`config.mk`:
```
export PLATFORM = ihp-sg13g2
export DESIGN_NAME = axi_rd_buffer
export DESIGN_NICKNAME = d
export VERILOG_FILES = /design/src/rtl/axi_rd_buffer.sv
export SDC_FILE = /design/constraint.sdc
export NUM_CORES = 1
export LEC_CHECK = 0
export ABC_AREA = 1
export BUFFER_PORTS_ARGS = -buffer_cell sg13g2_buf_2
export CORE_MARGIN = 24
export CORE_UTILIZATION = 45
export CTS_CLUSTER_DIAMETER = 40
export CTS_CLUSTER_SIZE = 6
export DETAILED_ROUTE_END_ITERATION = 16
export PLACE_DENSITY = 0.65
export SYNTH_ARGS = -nofsm -noshare
export SYNTH_HDL_FRONTEND = slang
export SYNTH_SLANG_ARGS = --single-unit
```
`constraint.sdc`:
```
create_clock -name clk_i -period 3.23 [get_ports clk_i]
set_input_delay 0.323 -clock clk_i [delete_from_list [all_inputs] [get_ports clk_i]]
set_output_delay 0.323 -clock clk_i [all_outputs]
set_load 0.02 [all_outputs]
```
`src/rtl/axi_rd_buffer.sv`:
```
// AXI read-path buffer: an AR FIFO and an R FIFO in one block, plus an
// outstanding-burst counter that throttles AR issue to MAX_OUT in flight
// and flags R last beats that arrive with nothing outstanding.

// Generic FIFO with one-cycle push-to-valid latency. DEPTH=0 gives a
// combinational pass-through.
module axi_rd_buffer_fifo #(
    parameter int W     = 8,
    parameter int DEPTH = 2
) (
    input  logic         clk_i,
    input  logic         rst_ni,
    input  logic [W-1:0] in_pld_i,
    input  logic         in_valid_i,
    output logic         in_ready_o,
    output logic [W-1:0] out_pld_o,
    output logic         out_valid_o,
    input  logic         out_ready_i
);

    // Holds ready low through reset and releases it on the first clock after.
    logic init_q;
    always_ff @(posedge clk_i or negedge rst_ni) begin
        if (!rst_ni) init_q <= 1'b0;
        else         init_q <= 1'b1;
    end

    if (DEPTH == 0) begin : g_pass
        assign out_pld_o   = in_pld_i;
        assign out_valid_o = in_valid_i && init_q;
        assign in_ready_o  = out_ready_i && init_q;
    end else begin : g_fifo
        localparam int PW = (DEPTH > 1) ? $clog2(DEPTH) : 1;
        localparam int CW = $clog2(DEPTH + 1);

        logic [W-1:0]  mem_q [DEPTH];
        logic [PW-1:0] wptr_q, rptr_q;
        logic [CW-1:0] cnt_q;
        logic          full, push, pop;

        assign full        = (cnt_q == CW'(DEPTH));
        assign in_ready_o  = init_q && !full;
        assign out_valid_o = (cnt_q != '0);
        assign out_pld_o   = mem_q[rptr_q];
        assign push        = in_valid_i && in_ready_o;
        assign pop         = out_valid_o && out_ready_i;

        // Pointers wrap explicitly at DEPTH-1 so non-power-of-2 depths work.
        always_ff @(posedge clk_i or negedge rst_ni) begin
            if (!rst_ni) begin
                wptr_q <= '0;
                rptr_q <= '0;
                cnt_q  <= '0;
            end else begin
                if (push) wptr_q <= (wptr_q == PW'(DEPTH - 1)) ? '0 : wptr_q + PW'(1);
                if (pop)  rptr_q <= (rptr_q == PW'(DEPTH - 1)) ? '0 : rptr_q + PW'(1);
                if (push && !pop)      cnt_q <= cnt_q + CW'(1);
                else if (pop && !push) cnt_q <= cnt_q - CW'(1);
            end
        end

        // Storage needs no reset; occupancy alone decides what is visible.
        always_ff @(posedge clk_i) begin
            if (push) mem_q[wptr_q] <= in_pld_i;
        end
    end

endmodule

module axi_rd_buffer #(
    parameter int ADDR_W   = 32,
    parameter int DATA_W   = 64,
    parameter int ID_W     = 4,
    parameter int USER_W   = 1,
    parameter int AR_DEPTH = 2,
    parameter int R_DEPTH  = 4,
    parameter int MAX_OUT  = 8,
    localparam int AR_W    = ID_W + ADDR_W + USER_W + 29,
    localparam int R_W     = ID_W + DATA_W + USER_W + 2,
    localparam int CNT_W   = $clog2(MAX_OUT + 1)
) (
    input  logic             clk_i,
    input  logic             rst_ni,
    input  logic [AR_W-1:0]  s_ar_pld_i,
    input  logic             s_ar_valid_i,
    output logic             s_ar_ready_o,
    output logic [AR_W-1:0]  m_ar_pld_o,
    output logic             m_ar_valid_o,
    input  logic             m_ar_ready_i,
    input  logic [R_W-1:0]   m_r_pld_i,
    input  logic             m_r_last_i,
    input  logic             m_r_valid_i,
    output logic             m_r_ready_o,
    output logic [R_W-1:0]   s_r_pld_o,
    output logic             s_r_last_o,
    output logic             s_r_valid_o,
    input  logic             s_r_ready_i,
    output logic [CNT_W-1:0] out_cnt_o,
    output logic             err_underflow_o
);

    logic [CNT_W-1:0] cnt_q, cnt_d;
    logic             err_q, err_d;
    logic             can_issue;
    logic             ar_fifo_valid;
    logic             ar_hs, r_last_hs;

    assign can_issue = (cnt_q < CNT_W'(MAX_OUT));

    // Gating the FIFO's pop side also gates s_ar_ready_o in pass-through mode.
    axi_rd_buffer_fifo #(.W(AR_W), .DEPTH(AR_DEPTH)) u_ar_fifo (
        .clk_i       (clk_i),
        .rst_ni      (rst_ni),
        .in_pld_i    (s_ar_pld_i),
        .in_valid_i  (s_ar_valid_i),
        .in_ready_o  (s_ar_ready_o),
        .out_pld_o   (m_ar_pld_o),
        .out_valid_o (ar_fifo_valid),
        .out_ready_i (m_ar_ready_i && can_issue)
    );

    assign m_ar_valid_o = ar_fifo_valid && can_issue;

    // Last travels with the payload so bursts stay framed through the buffer.
    axi_rd_buffer_fifo #(.W(R_W + 1), .DEPTH(R_DEPTH)) u_r_fifo (
        .clk_i       (clk_i),
        .rst_ni      (rst_ni),
        .in_pld_i    ({m_r_pld_i, m_r_last_i}),
        .in_valid_i  (m_r_valid_i),
        .in_ready_o  (m_r_ready_o),
        .out_pld_o   ({s_r_pld_o, s_r_last_o}),
        .out_valid_o (s_r_valid_o),
        .out_ready_i (s_r_ready_i)
    );

    assign ar_hs     = m_ar_valid_o && m_ar_ready_i;
    assign r_last_hs = s_r_valid_o && s_r_ready_i && s_r_last_o;

    // Outstanding count: issue adds, completed burst subtracts; a completion
    // with nothing outstanding saturates at zero and latches the error flag.
    always_comb begin
        cnt_d = cnt_q;
        err_d = err_q;
        if (ar_hs && !r_last_hs) begin
            cnt_d = cnt_q + CNT_W'(1);
        end else if (r_last_hs && !ar_hs) begin
            if (cnt_q == '0) err_d = 1'b1;
            else             cnt_d = cnt_q - CNT_W'(1);
        end
    end

    // Counter and sticky error registers.
    always_ff @(posedge clk_i or negedge rst_ni) begin
        if (!rst_ni) begin
            cnt_q <= '0;
            err_q <= 1'b0;
        end else begin
            cnt_q <= cnt_d;
            err_q <= err_d;
        end
    end

    assign out_cnt_o       = cnt_q;
    assign err_underflow_o = err_q;

endmodule

```
`ihp-sg13g2_excerpts/config.mk`:
```
# Excerpt of ihp-sg13g2/config.mk
# A value set with ?= is a default, which the design's own settings replace.
export DONT_USE_CELLS += \
sg13g2_lgcp_1 \
sg13g2_sighold \
sg13g2_slgcp_1 \
sg13g2_dfrbp_2
export MIN_ROUTING_LAYER    ?= Metal2
export MAX_ROUTING_LAYER    ?= Metal5
```
`ihp-sg13g2_excerpts/tech.lef`:
```
# Excerpt of ihp-sg13g2/lef/sg13g2_tech.lef
LAYER Metal2
  TYPE ROUTING ;
  DIRECTION VERTICAL ;
  PITCH 0.48 ;
  WIDTH 0.20 ;
END Metal2
LAYER Metal3
  TYPE ROUTING ;
  DIRECTION HORIZONTAL ;
  PITCH 0.42 ;
  WIDTH 0.20 ;
END Metal3
LAYER Metal4
  TYPE ROUTING ;
  DIRECTION VERTICAL ;
  PITCH 0.48 ;
  WIDTH 0.20 ;
END Metal4
LAYER Metal5
  TYPE ROUTING ;
  DIRECTION HORIZONTAL ;
  PITCH 0.42 ;
  WIDTH 0.20 ;
END Metal5
# Excerpt of ihp-sg13g2/lef/sg13g2_stdcell.lef
SITE CoreSite
  CLASS CORE ;
  SIZE 0.48 BY 3.78 ;
END CoreSite
```
`ihp-sg13g2_excerpts/setRC.tcl`:
```
# Excerpt of ihp-sg13g2/setRC.tcl
# kohm/um and pF/um, for estimates until the routed wires are extracted.
set_layer_rc -layer Metal2 -resistance 2.53519E-03 -capacitance 1.69121E-04
set_layer_rc -layer Metal3 -resistance 1.54329E-03 -capacitance 1.82832E-04
set_layer_rc -layer Metal4 -resistance 6.31424E-04 -capacitance 1.66454E-04
set_layer_rc -layer Metal5 -resistance 6.84051E-04 -capacitance 8.57431E-05
set_wire_rc -signal -resistance 2.07259E-03 -capacitance 1.73072E-04
set_wire_rc -clock -resistance 2.48603E-03 -capacitance 1.44812E-04
```
`ihp-sg13g2_excerpts/cells.lib`:
```
/* Excerpt of the cell library that the flow read, with its values unchanged. It holds, for a
   selection of cell families, the type with the most instances after synthesis of run 1. Some cells
   of the worst setup path after layout of run 1 are included. Delay tables are given for some arcs
   of that path, cut to the rows and columns near its slews and loads. Of an arc's conditions, only
   those that set its delay on the path are kept. Everything else is left out. */
/* ihp-sg13g2/lib/sg13g2_stdcell_typ_1p20V_25C.lib */
library (sg13g2_stdcell_typ_1p20V_25C) {
  delay_model : table_lookup;
  capacitive_load_unit (1,pf);
  leakage_power_unit : "1pW";
  time_unit : "1ns";
  voltage_unit : "1V";
  nom_temperature : 25;
  nom_voltage : 1.2;
  operating_conditions (sg13g2_stdcell_typ_1p20V_25C) {
    process : 1;
    temperature : 25;
    voltage : 1.2;
  }
  lu_table_template (TIMING_DELAY_7x7ds1) {
    variable_1 : input_net_transition;
    variable_2 : total_output_net_capacitance;
  }
  cell (sg13g2_a21oi_1) {
    area : 9.072;
    pin (Y) {
      direction : "output";
      function : "!((A1*A2)+B1)";
      timing () {
        related_pin : "A1";
        timing_sense : negative_unate;
        timing_type : combinational;
        cell_fall (TIMING_DELAY_7x7ds1) {
          index_1 ("0.0186, 0.0966");
          index_2 ("0.001, 0.0234, 0.039");
          values ( \
            "0.0394872, 0.134277, 0.198303", \
            "0.0686326, 0.176287, 0.240891" \
          );
        }
      }
    }
    pin (A1) {
      direction : "input";
      capacitance : 0.00301392;
    }
    pin (A2) {
      direction : "input";
      capacitance : 0.00304949;
    }
    pin (B1) {
      direction : "input";
      capacitance : 0.00287829;
    }
  }
  cell (sg13g2_a22oi_1) {
    area : 10.8486;
    pin (Y) {
      direction : "output";
      function : "!((A1*A2)+(B1*B2))";
      timing () {
        related_pin : "A1";
        timing_sense : negative_unate;
        timing_type : combinational;
        when : "(A2 * B1)";
        cell_rise (TIMING_DELAY_7x7ds1) {
          index_1 ("0.0186, 0.0966");
          index_2 ("0.001, 0.0234");
          values ( \
            "0.0540753, 0.18555", \
            "0.082028, 0.218856" \
          );
        }
      }
    }
    pin (A1) {
      direction : "input";
      capacitance : 0.00310361;
    }
    pin (A2) {
      direction : "input";
      capacitance : 0.00309569;
    }
    pin (B1) {
      direction : "input";
      capacitance : 0.00303787;
    }
    pin (B2) {
      direction : "input";
      capacitance : 0.00301539;
    }
  }
  cell (sg13g2_buf_1) {
    area : 7.2576;
    pin (X) {
      direction : "output";
      function : "A";
      timing () {
        related_pin : "A";
        timing_sense : positive_unate;
        timing_type : combinational;
        cell_rise (TIMING_DELAY_7x7ds1) {
          index_1 ("0.0186, 0.0966, 0.174, 0.3294");
          index_2 ("0.001, 0.0234, 0.039, 0.0648, 0.108");
          values ( \
            "0.0497009, 0.115315, 0.158891, 0.230819, 0.350969", \
            "0.0829743, 0.149228, 0.192875, 0.26469, 0.385024", \
            "0.103788, 0.170779, 0.214343, 0.286279, 0.406452", \
            "0.132908, 0.202704, 0.246186, 0.317797, 0.437829" \
          );
        }
      }
    }
    pin (A) {
      direction : "input";
      capacitance : 0.00226339;
    }
  }
  cell (sg13g2_buf_2) {
    area : 9.072;
    pin (X) {
      direction : "output";
      function : "A";
      timing () {
        related_pin : "A";
        timing_sense : positive_unate;
        timing_type : combinational;
        cell_rise (TIMING_DELAY_7x7ds1) {
          index_1 ("0.0186, 0.0966");
          index_2 ("0.001, 0.0468");
          values ( \
            "0.0560683, 0.126202", \
            "0.0935084, 0.164723" \
          );
        }
      }
    }
    pin (A) {
      direction : "input";
      capacitance : 0.00261926;
    }
  }
  cell (sg13g2_dfrbpq_1) {
    area : 48.9888;
    cell_leakage_power : 510.516;
    pin (Q) {
      direction : "output";
      function : "IQ";
      timing () {
        related_pin : "CLK";
        timing_sense : non_unate;
        timing_type : rising_edge;
        cell_rise (TIMING_DELAY_7x7ds1) {
          index_1 ("0.0186, 0.0966");
          index_2 ("0.001, 0.0234, 0.039");
          values ( \
            "0.156312, 0.221556, 0.264872", \
            "0.193883, 0.259702, 0.303134" \
          );
        }
      }
    }
    pin (CLK) {
      direction : "input";
      capacitance : 0.00276968;
    }
    pin (D) {
      direction : "input";
      capacitance : 0.00141962;
    }
    pin (RESET_B) {
      direction : "input";
      capacitance : 0.00508666;
    }
    ff (IQ,IQN) {
      clear : "RESET_B'";
      clocked_on : "CLK";
      next_state : "D";
    }
  }
  cell (sg13g2_nand2_1) {
    area : 7.2576;
    cell_leakage_power : 81.2456;
    pin (Y) {
      direction : "output";
      function : "!(A*B)";
    }
    pin (A) {
      direction : "input";
      capacitance : 0.00288593;
    }
    pin (B) {
      direction : "input";
      capacitance : 0.00297812;
    }
  }
  cell (sg13g2_o21ai_1) {
    area : 9.072;
    cell_leakage_power : 126.64;
    pin (Y) {
      direction : "output";
      function : "!((A1+A2)*B1)";
    }
    pin (A1) {
      direction : "input";
      capacitance : 0.00337155;
    }
    pin (A2) {
      direction : "input";
      capacitance : 0.0033406;
    }
    pin (B1) {
      direction : "input";
      capacitance : 0.00320963;
    }
  }
}
```
Yosys cells after proc, flatten, opt, wreduce, memory -nomap -nowiden
Memories as Yosys holds them, arrays and structs flattened.
Cells that the tools add are included.
- add/sub/neg operators: 10
- order comparisons: 1
- eq/ne operators: 5
- multiplexer cells: 15
- bitwise operators: 1
- reductions and logical operators: 32
- operators with widths (operator ; number):
    logical AND 1 bit ; 16
    2-to-1 mux 4 bit ; 3
    zero test 1 bit ; 8
    2-to-1 mux 2 bit ; 4
    nonzero test 2 bit ; 4
    adder 2 x 1 -> 2 bit, second input constant ; 3
    == test 2 bit, second input constant ; 3
    2-to-1 mux 1 bit ; 6
    2-to-1 mux 3 bit ; 2
    adder 4 x 1 -> 4 bit, second input constant ; 1
    zero test 4 bit ; 1
    less-than comparator 4 bit, second input constant ; 1
    subtractor 4 x 1 -> 4 bit, second input constant ; 1
    adder 3 x 1 -> 3 bit, second input constant ; 1
    == test 3 bit, second input constant ; 1
    AND reduction 3 bit ; 1
    nonzero test 3 bit ; 1
    subtractor 3 x 1 -> 3 bit, second input constant ; 1
    adder 1 bit, second input constant ; 2
    inequality test 2 bit, second input constant ; 1
    AND reduction 2 bit ; 1
    subtractor 2 x 1 -> 2 bit, second input constant ; 1
    inverter 1 bit ; 1
- register bits after elaboration: 17
- RAM bits: 420
- bits of input ports: 144
- output and inout port bits: 147
- memories kept: 2
- memories (name ; depth ; width ; read ports ; clocked after memory_dff ; write ports ; RTL line ; source):
    u_r_fifo.g_fifo.mem_q ; 4 ; 72 ; 1 ; 0 ; 1 ; 36 ; logic [W-1:0] mem_q [DEPTH];
    u_ar_fifo.g_fifo.mem_q ; 2 ; 66 ; 1 ; 0 ; 1 ; 36 ;

Depth between registers and ports, before layout
Gate-level depths: netlist of run 1.
- depth after elaboration: 8
- mapped depth: 13

Cells and area by module
From an unflattened synthesis of run 1, not the netlist that was laid out.
- cells, all modules: 2101
- area, all modules: 36639.1 µm²
- by module, submodules not included (module ; instances ; cells an instance ; area an instance (µm²)):
    axi_rd_buffer_fifo (u_r_fifo) ; 1 ; 1455 ; 24714.8
    axi_rd_buffer_fifo (u_ar_fifo) ; 1 ; 601 ; 11318.2
    axi_rd_buffer ; 1 ; 45 ; 606.0

Worst setup path after synthesis of run 1
No wires, ideal clock.
- path kind: register to register
- start point: reg cnt_q[3] (netlist: out_cnt_o[3])
- end point: reg cnt_q[2] (netlist: out_cnt_o[2])
- library setup time: 0.119 ns
- arrival: 1.135 ns
- path slack: 1.977 ns
- cell stages (with the launch flop): 11
- buffers on the path: 1
- cells stage by stage: dfrbpq_1 buf_2 a21oi_1 nand2_2 inv_2 nand2_1 nand2_1 nor2b_1 xnor2_1 nand2_1 nand2_2
- longest elaborated chain between the ends: 7
- elaborated cells on any way between the ends: 11
- those cells by class: order compare (1); eq/ne (1); mux (1); reduce/logical (8)
- RTL lines (what ; RTL line ; source):
    start, declared ; 102 ; logic [CNT_W-1:0] cnt_q, cnt_d;
    start signal, assigned ; 158 ; cnt_q <= cnt_d;
    less-than comparator 4 bit * ; 108 ; assign can_issue = (cnt_q < CNT_W'(MAX_OUT));
    logical AND 1 bit * ; 122 ; assign m_ar_valid_o = ar_fifo_valid && can_issue;
    named net m_ar_valid_o ; 88 ; output logic m_ar_valid_o,
    logical AND 1 bit * ; 136 ; assign ar_hs = m_ar_valid_o && m_ar_ready_i;
    zero test 1 bit ; 146 ; end else if (r_last_hs && !ar_hs) begin
    logical AND 1 bit ; 146 ;
    nonzero test 2 bit (no source line) ; n/a ;
    AND reduction 2 bit (no source line) ; n/a ;
Mark *: on every way through the listed nets, which the timed path passes. The rest lies on a longest branch.
A chain may end at the register's enable or synchronous reset.

Worst setup path after layout of run 1
- start point: reg u_r_fifo.g_fifo.rptr_q[0]
- end point: out s_r_pld_o[54]
- longest elaborated chain between the ends: 1
- RTL lines (what ; RTL line ; source):
    start, declared ; 37 ; logic [PW-1:0] wptr_q, rptr_q;
    start signal, assigned ; 56 ; if (pop) rptr_q <= (rptr_q == PW'(DEPTH - 1)) ? '0 : rptr_q + PW'(1);
    memory read (4 x 72 bit) ; n/a ;
    end, declared ; 94 ; output logic [R_W-1:0] s_r_pld_o,
No other way between the ends.

Cells and area after synthesis of run 1, for the excerpt's cell types
- instances and area (library cell ; number ; total area (µm²)):
    nand2_1 ; 581 ; 4216.7
    dfrbpq_1 ; 437 ; 21408.1
    o21ai_1 ; 424 ; 3846.5
    a21oi_1 ; 145 ; 1315.4
    buf_1 ; 75 ; 544.3
    a22oi_1 ; 71 ; 770.3
    buf_2 ; 37 ; 335.7
    types not in the excerpt (20) ; 315 ; 3358.5
    all cells ; 2085 ; 35795.4

Worst setup path after layout of run 1, arc by arc
Loads are pin plus wire capacitance. Wire resistance can move a delay away from a plain table lookup.
- path kind: register to output
- launch clock arrival: 0.3319 ns
- arc by arc (library cell ; timing arc ; edge in and out ; wire delay to the input (ns) ; slew at the input (ns) ; fanout ; load (pF) ; arc delay (ns)):
    dfrbpq_1 ; CLK to Q ; rise to rise ; 0.0000 ; 0.0219 ; 2 ; 0.0082 ; 0.1787
    buf_1 ; A to X ; rise to rise ; 0.0001 ; 0.0430 ; 8 ; 0.0337 ; 0.1545
    buf_1 ; A to X ; rise to rise ; 0.0003 ; 0.1427 ; 8 ; 0.0455 ; 0.2233
    buf_1 ; A to X ; rise to rise ; 0.0009 ; 0.1903 ; 8 ; 0.0522 ; 0.2527
    buf_1 ; A to X ; rise to rise ; 0.0020 ; 0.2177 ; 8 ; 0.0317 ; 0.2028
    buf_1 ; A to X ; rise to rise ; 0.0004 ; 0.1358 ; 5 ; 0.0206 ; 0.1517
    a21oi_1 ; A1 to Y ; rise to fall ; 0.0000 ; 0.0923 ; 1 ; 0.0051 ; 0.0868
    a22oi_1 ; A1 to Y ; fall to rise ; 0.0000 ; 0.0603 ; 1 ; 0.0057 ; 0.0970
    buf_2 ; A to X ; rise to rise ; 0.0000 ; 0.0956 ; 1 ; 0.0293 ; 0.1367
- arrival: 1.8205 ns
- required time: 2.9070 ns
- path slack: 1.0865 ns

==> reports/metrics.cfg, run 1 <==
[outcome]
outcome=complete, but fails checks
violations=fanout limit

[setup_path]
worstPathArrival_ps=1820
reg2regPathDepth=10
crit_type=flip-flop to primary output
worst-path-max-fanout=8
path_depth=8
max_stage_delay_ps=250
startpoint_type=flip-flop
cp-end-kind=primary output
cp_top_family=buffers and inverters
crit_buf_inv=6
cp_common_cell=buf_1
crit_chain=buf_1 -> buf_1 -> buf_1 -> buf_1 -> buf_1 -> a21oi_1 -> a22oi_1 -> buf_2
slowest_stage=buf_1
critical_path_required_ps=2910

[final_layout]
drive_gt1_frac=0.161
multi_input_area_um2=11900
final_area_um2=48000
regArea_um2=21400
area_delta_synth_final_pct=34.2
num-nets-final=3118
antenna_cells=0
nFillCells=4013

[detailed_routing]
ant_nets=0
drc=0
routed_wl_um=75000
via_per_inst=5.38
vias=16412
drt_iter0_markers=670
wire_per_inst_um=24.6
drt_pre_antenna_iters=5

[sta]
setup-tns-final_ps=0
rsz0062_at_grt=false
fanout_violations=1
finalCriticalPeriod_ps=2140
slew_headroom=0.782
setup_viol=0
fin_skew_ps=6.94
hold_viol_final=0
finalCritPeriodShare=0.664
drv_slew=0
tightestPinTransition_ps=547
clock.fmax_mhz=467

[floorplanning]
ios=291
tap_cells=0
die-area_um2=109000
die_x_um=330
start_util=0.460
std_cell_rows=73
die_y_um=330
coreArea_um2=77700

[cts]
numCtsBuffers=117
cts_max_path_buffers=3
cts_hold_buf=0
clock-root-buffer=buf_16
htree_levels=4
cts.sinks=437
clkLatencyLatePin_ps=340
clk_pin_slew_ps=20
cts_resized=0
tritoncts=built
cts_setup_buffers=0

[synth]
synth.distinct_cells=27
yosysWarnings=1
seq_area_frac_synth=0.598
synth_xor_area_frac=0.00527
synth_compound_area_frac=0.168
synthesis.area_um2=35800
postSynthCellCount=2085
ys.flop_type=dfrbpq_1
synth.ff_latch_count=437
synthSimpleGateAreaFrac=0.126
syn_area_per_cell_um2=17.2
synth_comb_area_leader=compound AO/OA/AOI/OAI gates
synthMuxAreaShare=0.0345

[pwr]
p_leak_uw=2.21
power_density_nw_per_um2=553
peakVddDrop_uv=12600

[place]
dpl.hpwl_um=57700
place_area_um2=41400
place_congestion=0.546
io_buffers=290

[global_route]
grt_pass1_vias=17122
track_usage=0.0890
globalRoute.totalOverflow=0
grt_start_max_net_pins=17
antenna_found_initial=0
grt_pass1_wl_um=115000

[worst_hold_path]
worstHoldPathCells=3
hold_path_class=primary input to flip-flop

[flow_run]
maxCapViolCount=0

## power breakdown
part           switching, µW  total [µW]  internal (µW)
registers                857       11700          10800
clock network           2300        8480           6170
logic                   3950        6390           2450
## cells in the mapped netlist (2+ instances only)
library cell,number,share of area
nand2_1,581,0.12
dfrbpq_1,437,0.60
buf_16,3,0.0038
nor2_1,2,0.00041
buf_4,38,0.015
nand2b_1,2,0.00051
nand3_1,11,0.0028
buf_1,75,0.015
xor2_1,3,0.0012
a21oi_1,145,0.037
o21ai_1,424,0.11
nand2_2,8,0.0024
mux2_1,68,0.034
nor2_2,3,0.00091
xnor2_1,10,0.0041
nor2b_1,2,0.00051
inv_2,2,0.00041
a22oi_1,71,0.022
inv_1,153,0.023
a21oi_2,4,0.0016
buf_2,37,0.0094
## sequential cells by signal, indices dropped and copies added (netlist names)
signal and count:
u_r_fifo.g_fifo.mem_q 288, u_ar_fifo.g_fifo.mem_q 132, out_cnt_o 4, u_r_fifo.g_fifo.cnt_q 3, u_ar_fifo.g_fifo.cnt_q 2, u_r_fifo.g_fifo.rptr_q 2, u_r_fifo.g_fifo.wptr_q 2, err_underflow_o 1
u_ar_fifo.g_fifo.rptr_q 1, u_ar_fifo.g_fifo.wptr_q 1, u_r_fifo.init_q 1
## final timing paths
path | startpoint | end | slack (ps)
setup reg to reg | u_r_fifo.g_fifo.cnt_q[0]$_DFFE_PN0P_ | u_r_fifo.g_fifo.mem_q[1][21]$_DFFE_PP_ | 1370
setup / recovery | u_r_fifo.g_fifo.rptr_q[0]$_DFFE_PN0P_ | s_r_pld_o[54] | 1090
hold reg to reg | err_underflow_o$_DFFE_PN0P_ | err_underflow_o$_DFFE_PN0P_ | 280
max in group asynchronous | rst_ni | u_r_fifo.g_fifo.rptr_q[1]$_DFFE_PN0P_ | 2480
hold / removal | s_ar_pld_i[11] | u_ar_fifo.g_fifo.mem_q[0][11]$_DFFE_PP_ | 180
min in group asynchronous | rst_ni | err_underflow_o$_DFFE_PN0P_ | 190
## kinds of logic (layout without fill, tap and decap cells)
family	Yosys count	after routing
other	1	421
XOR/XNOR	13	13
AND/OR/NAND/NOR	612	612
buffers and inverters	309	857
flip-flops	437	437
multiplexers	68	68
AO/OA/AOI/OAI	645	645
## worst register-to-register path: cells and delay by family, from the launching register on
| family | cells | stage delay, ps |
|---|---|---|
| AO/OA/AOI/OAI | 2 | 190 |
| buffers and inverters | 4 | 730 |
| flip-flops | 1 | 230 |
| AND/OR/NAND/NOR | 4 | 580 |
## area by class of cell
type | instances | area share
sequential | 437 | 0.446
tie | 421 | 0.0636
clock inverter | 55 | 0.00827
timing repair buffer | 504 | 0.0873
multi-input combinational | 1338 | 0.249
inverter | 155 | 0.0176
clock buffer | 143 | 0.129
## layout by cell type, fill, tap and decap left out, types with 3 or more instances in the layout
cell,instances
a21oi_1,145
inv_2,29
tiehi,421
dfrbpq_1,437
nand3_1,11
buf_16,129
xor2_1,3
inv_1,172
inv_4,9
xnor2_1,10
nor2_2,3
o21ai_1,424
nand2_1,581
buf_1,209
a21oi_2,4
buf_2,295
a22oi_1,71
mux2_1,68
nand2_2,8
buf_8,14
## per-layer routing
layer	up-vias	share of wire	routed length, µm	GRT usage
Metal1	8695	-	-	-
Metal2	7481	0.53	39400	0.215
Metal3	232	0.46	34300	0.147
Metal4	4	0.017	1290	0.000980
Metal5	-	0.00048	36	0
## stage by stage
step	hold slack, ps	utilization	std cells	power, µW	setup slack, ps
2_1_floorplan	260	-	2505	15700	1980
3_3_place_gp	274	0.533	2855	17900	1440
3_5_place_dp	277	0.533	2855	18100	1360
4_1_cts	128	0.618	3053	26700	1040
5_1_grt	135	0.618	3053	27800	917
6_report	184	0.618	3053	26500	1090
Note: power is estimated with default switching activity, not from simulation.
==> inputs of run 2 (changes only) <==
==> constraint.sdc (replaced) <==
create_clock -name clk_i -period 2 [get_ports clk_i]
set_input_delay 0.2 -clock clk_i [delete_from_list [all_inputs] [get_ports clk_i]]
set_output_delay 0.2 -clock clk_i [all_outputs]
set_load 0.02 [all_outputs]
==> run 2 against run 1 <==
Compared with the run above:
- the run still ends with fanout limit unresolved
- clock power is 59% higher
- highest routed layer unchanged
- die area unchanged
- critical path type unchanged
- count of clock-buffer cells in the layout down 1
- sequential power grew 62%
==> reports/metrics.cfg, run 2 (same netlist as run 1, synthesis figures left out) <==
[pwr]
peakVddDrop_uv=16100
power_density_nw_per_um2=887
p_leak_uw=2.20

[setup_path]
crit_type=flip-flop to primary output
cp-end-kind=primary output
reg2regPathDepth=10
cp_common_cell=buf_2
startpoint_type=flip-flop
slowest_stage=dfrbpq_1
worstPathArrival_ps=1620
worst-path-max-fanout=8
critical_path_required_ps=1800
max_stage_delay_ps=210
crit_chain=inv_1 -> buf_2 -> buf_2 -> buf_2 -> buf_1 -> nand2_1 -> a22oi_1 -> buf_2

[place]
io_buffers=290
post-place-ws_ps=398
place_congestion=0.542
dpl.hpwl_um=58300

[global_route]
grt_pass1_wl_um=116000
globalRoute.totalOverflow=0
antenna_found_initial=0
grt_pass1_vias=17136
grt_start_max_net_pins=17
track_usage=0.0892

[floorplanning]
ios=291
start_util=0.460
die_x_um=330
die-area_um2=109000
die_y_um=330
coreArea_um2=77700
std_cell_rows=73
tap_cells=0

[final_layout]
regArea_um2=21400
nFillCells=3976
multi_input_area_um2=11900
antenna_cells=0
top_register=u_r_fifo.g_fifo.mem_q
most-common-layout-cells=581 x nand2_1, 437 x dfrbpq_1, 424 x o21ai_1
area_delta_synth_final_pct=34.9
final_common_cell=nand2_1
drive_gt1_frac=0.167
largest_reg_flops=288
num-nets-final=3143

[detailed_routing]
via_per_inst=5.34
wire_per_inst_um=24.6
wl_metal2_um=40100
wl_metal4_um=1300
drt_pre_antenna_iters=7
ant_nets=0
drt_iter0_markers=725
routed_wl_um=75700
drc=0
vias=16425
metal3_length_um=34300

[sta]
postLayoutSetupSlackWorst_ps=184
rsz0062_at_grt=false
fin_skew_ps=6.68
hold_viol_final=0
drv_slew=0
finalCriticalPeriod_ps=1820
clock.fmax_mhz=551
setup-tns-final_ps=0
setup_viol=0
finalCritPeriodShare=0.908
slew_headroom=0.789
tightestPinTransition_ps=530
fanout_violations=1

[cts]
clkLatencyLatePin_ps=330
cts_setup_buffers=0
cts_max_path_buffers=3
cts.sinks=437
numCtsBuffers=115
htree_levels=4
clock-root-buffer=buf_16
clk_pin_slew_ps=20
tritoncts=built

[worst_hold_path]
hold_path_class=primary input to flip-flop
worstHoldPathCells=3

[outcome]
violations=fanout limit
outcome=complete, but fails checks

[flow_run]
maxCapViolCount=0

-- run 2: changes by cell type in the layout (fill, tap and decap cells not counted), sizes merged --
cell and change:
inv -6, buf +25, dlygate4sd3 +1
-- run 2: area by class of cell --
type	count	share of cell area
Sequential cell	437	0.443
Tie cell	421	0.0633
Clock buffer	142	0.128
Clock inverter	49	0.00677
Inverter	155	0.0176
Multi-Input combinational cell	1338	0.247
Timing Repair Buffer	531	0.0940
-- run 2: worst max-delay path: cells and delay by family (launching register included) --
kind,cells,cell delay (ps)
buffers and inverters,6,850
AO/OA/AOI/OAI,1,110
flip-flops,1,210
AND/OR/NAND/NOR,1,90
-- run 2: repair_timing --
action	CTS	global route
resized for setup	1	6
hold endpoints to repair	1	0
endpoints found under the setup margin	3	19
hold buffers	1	0
-- run 2: path summary, 6_finish.rpt --
| path | startpoint | endpoint | slack [ps] |
|---|---|---|---|
| worst max-delay path | u_r_fifo.g_fifo.rptr_q[0]$_DFFE_PN0P_ | s_r_pld_o[8] | 180 |
| min in group asynchronous | rst_ni | out_cnt_o[1]$_DFFE_PN0P_ | 80 |
| worst min register to register | u_r_fifo.g_fifo.wptr_q[0]$_DFFE_PN0P_ | u_r_fifo.g_fifo.wptr_q[0]$_DFFE_PN0P_ | 280 |
| worst max register to register | u_r_fifo.g_fifo.cnt_q[0]$_DFFE_PN0P_ | u_r_fifo.g_fifo.mem_q[3][65]$_DFFE_PP_ | 420 |
| max in group asynchronous | rst_ni | u_r_fifo.g_fifo.wptr_q[1]$_DFFE_PN0P_ | 1370 |
| worst min-delay path | s_ar_pld_i[1] | u_ar_fifo.g_fifo.mem_q[0][1]$_DFFE_PP_ | 70 |
-- run 2: layer usage --
layer,track usage,part of all wire,up-vias
Metal5,0,0.00016,-
Metal4,0.000235,0.017,2
Metal3,0.147,0.45,227
Metal2,0.217,0.53,7457
Metal1,-,-,8739
-- run 2: power by group --
group | total, µW | internal (µW) | switching [µW]
logic | 10400 | 4060 | 6340
registers | 18900 | 17500 | 1460
clock network | 13500 | 9900 | 3630
total | 42800 | 31400 | 11400
-- run 2: stage by stage --
stage               power [µW]  cell area [µm²]  hold WS [ps]  cells  utilization
floorplan                25300            38800           260   2505            -
global placement         29100            41800           273   2881        0.537
detailed placement       29400            41800           276   2881        0.537
CTS                      43100            48300         0.544   3073        0.621
global route             44900            48300          15.4   3073        0.621
finish                   42800            48300          65.7   3073        0.621
==> inputs of run 3 (changes only) <==
--- a/config.mk
+++ b/config.mk
@@ -8,11 +8,12 @@
 export ABC_AREA = 1
 export BUFFER_PORTS_ARGS = -buffer_cell sg13g2_buf_2
 export CORE_MARGIN = 24
-export CORE_UTILIZATION = 45
+export CORE_UTILIZATION = 32
 export CTS_CLUSTER_DIAMETER = 40
 export CTS_CLUSTER_SIZE = 6
 export DETAILED_ROUTE_END_ITERATION = 16
-export PLACE_DENSITY = 0.65
+export MAX_ROUTING_LAYER = Metal4
+export PLACE_DENSITY = 0.48
 export SYNTH_ARGS = -nofsm -noshare
 export SYNTH_HDL_FRONTEND = slang
 export SYNTH_SLANG_ARGS = --single-unit
==> run 3 against run 2 <==
Compared with the run above:
- the flow still finishes with violations (fanout limit)
- clock skew grew 2.5 ps
- sequential cell count is the same
- wire length increased by 4.9%
- global-route usage grew 0.70 points
- combinational power barely moved
- sequential power hardly changed
- critical path depth decreased by 1
- non-clock buffer count increased by 51
- critical endpoint is now s_r_pld_o[64]
- largest power group unchanged
==> reports/metrics.cfg, run 3 (same netlist as run 1, synthesis figures left out) <==
[cts]
clkLatencyLatePin_ps=350
numCtsBuffers=127
cts.sinks=437
tritoncts=built
clk_pin_slew_ps=20
cts_max_path_buffers=3
clock-root-buffer=buf_16
htree_levels=4

[final_layout]
regArea_um2=21400
top_register=u_r_fifo.g_fifo.mem_q
most-common-layout-cells=581 x nand2_1, 437 x dfrbpq_1, 424 x o21ai_1
antenna_cells=0
drive_gt1_frac=0.166
multi_input_area_um2=11900
num-nets-final=3206
final_common_cell=nand2_1
largest_reg_flops=288
area_delta_synth_final_pct=37.9
nFillCells=6680

[flow_run]
maxCapViolCount=0

[sta]
tightestPinTransition_ps=266
drv_slew=0
finalCritPeriodShare=0.894
hold_viol_final=0
rsz0062_at_grt=false
fin_skew_ps=9.15
setup_viol=0
slew_headroom=0.894
postLayoutSetupSlackWorst_ps=212
setup-tns-final_ps=0
clock.fmax_mhz=559
finalCriticalPeriod_ps=1790
fanout_violations=1

[pwr]
swShare=0.267
power_density_nw_per_um2=882
p_leak_uw=4.10
p_int_uw=31900
power_frac_comb=0.241
switching_power_uw=11600
power.share.clock=0.326
peakVddDrop_uv=14400
seq_power_share=0.433

[global_route]
globalRoute.totalOverflow=0
track_usage=0.0963
grt_start_max_net_pins=17
grt_pass1_wl_um=120000
antenna_found_initial=0
grt_pass1_vias=17356

[floorplanning]
start_util=0.326
die_y_um=382
die_x_um=382
std_cell_rows=87
die-area_um2=146000
tap_cells=0
ios=291
coreArea_um2=110000

[setup_path]
reg2regPathDepth=10
critical_path_required_ps=1800
startpoint_type=flip-flop
worstPathArrival_ps=1590
worst-path-max-fanout=8
crit_type=flip-flop to primary output
cp-end-kind=primary output

[outcome]
outcome=complete, but fails checks
violations=fanout limit

[detailed_routing]
wire_per_inst_um=25.2
via_per_inst=5.13
drt_iter0_markers=551
ant_nets=0
vias=16139
drt_pre_antenna_iters=4
routed_wl_um=79400
drc=0

[worst_hold_path]
worstHoldPathCells=3
hold_path_class=primary input to flip-flop

[place]
place_congestion=0.708
io_buffers=290
post-place-ws_ps=400
dpl.hpwl_um=61900

run 3: changes by cell type in the layout (fill, tap and decap cells not counted), sizes merged:
| cell | delta |
|---|---|
| inv | +13 |
| dlygate4sd3 | +46 |
| buf | +17 |
run 3: what timing repair did:
action | CTS | global route
gates resized for setup | 0 | 11
hold buffers | 43 | 4
endpoints found under the setup margin | 0 | 25
setup buffers | 0 | 0
hold endpoints to repair | 71 | 6
run 3: cell type report:
type | count | area share
Sequential cell | 437 | 0.434
Inverter | 155 | 0.0172
Clock inverter | 62 | 0.00849
Timing Repair Buffer | 582 | 0.106
Clock buffer | 154 | 0.131
Tie cell | 421 | 0.0619
Multi-Input combinational cell | 1338 | 0.242
run 3: power groups by stage:
stage | Combinational [µW] | Sequential (µW) | Clock [µW]
after floorplan | 6830 | 18500 | 0
after global placement | 10500 | 18900 | 0
after detailed placement | 10600 | 18900 | 0
after CTS | 10700 | 18900 | 14400
after global routing | 11800 | 19200 | 14800
final | 10500 | 18800 | 14200
run 3: routing by layer:
metal   vias to the layer above  track usage  routed length, µm
Metal2                     7139        0.159              40900
Metal1                     8894            -                  -
Metal4                        0            0                493
Metal3                      106        0.123              37900
Metal5                        -            -                  0
run 3: final timing paths:
path | slack (ps) | start | endpoint
min in group asynchronous | 90 | rst_ni | err_underflow_o$_DFFE_PN0P_
max in group asynchronous | 1410 | rst_ni | u_r_fifo.g_fifo.rptr_q[1]$_DFFE_PN0P_
hold reg to reg | 280 | u_r_fifo.g_fifo.wptr_q[0]$_DFFE_PN0P_ | u_r_fifo.g_fifo.wptr_q[0]$_DFFE_PN0P_
hold / removal | 60 | s_ar_pld_i[49] | u_ar_fifo.g_fifo.mem_q[1][49]$_DFFE_PP_
setup reg to reg | 480 | u_r_fifo.g_fifo.cnt_q[0]$_DFFE_PN0P_ | u_r_fifo.g_fifo.mem_q[2][6]$_DFFE_PP_
setup / recovery | 210 | u_r_fifo.g_fifo.rptr_q[0]$_DFFE_PN0P_ | s_r_pld_o[64]
run 3: stage by stage:
step	cell area (µm²)	utilization	std cells	total power (µW)	hold slack (ps)
4_1_cts	49300	0.448	3145	44000	1.28
6_report	49400	0.449	3149	43500	55.9
2_1_floorplan	38800	-	2505	25300	260
3_3_place_gp	41700	0.380	2886	29400	271
5_1_grt	49400	0.449	3149	45800	0.424
3_5_place_dp	41700	0.380	2886	29600	279
run 3: worst max-delay path: stages (launching register included):
cell and delay, ps:
dfrbpq_1 200, buf_2 150, buf_2 150, buf_1 190, buf_1 200, a21oi_1 100
a22oi_1 110, buf_2 140
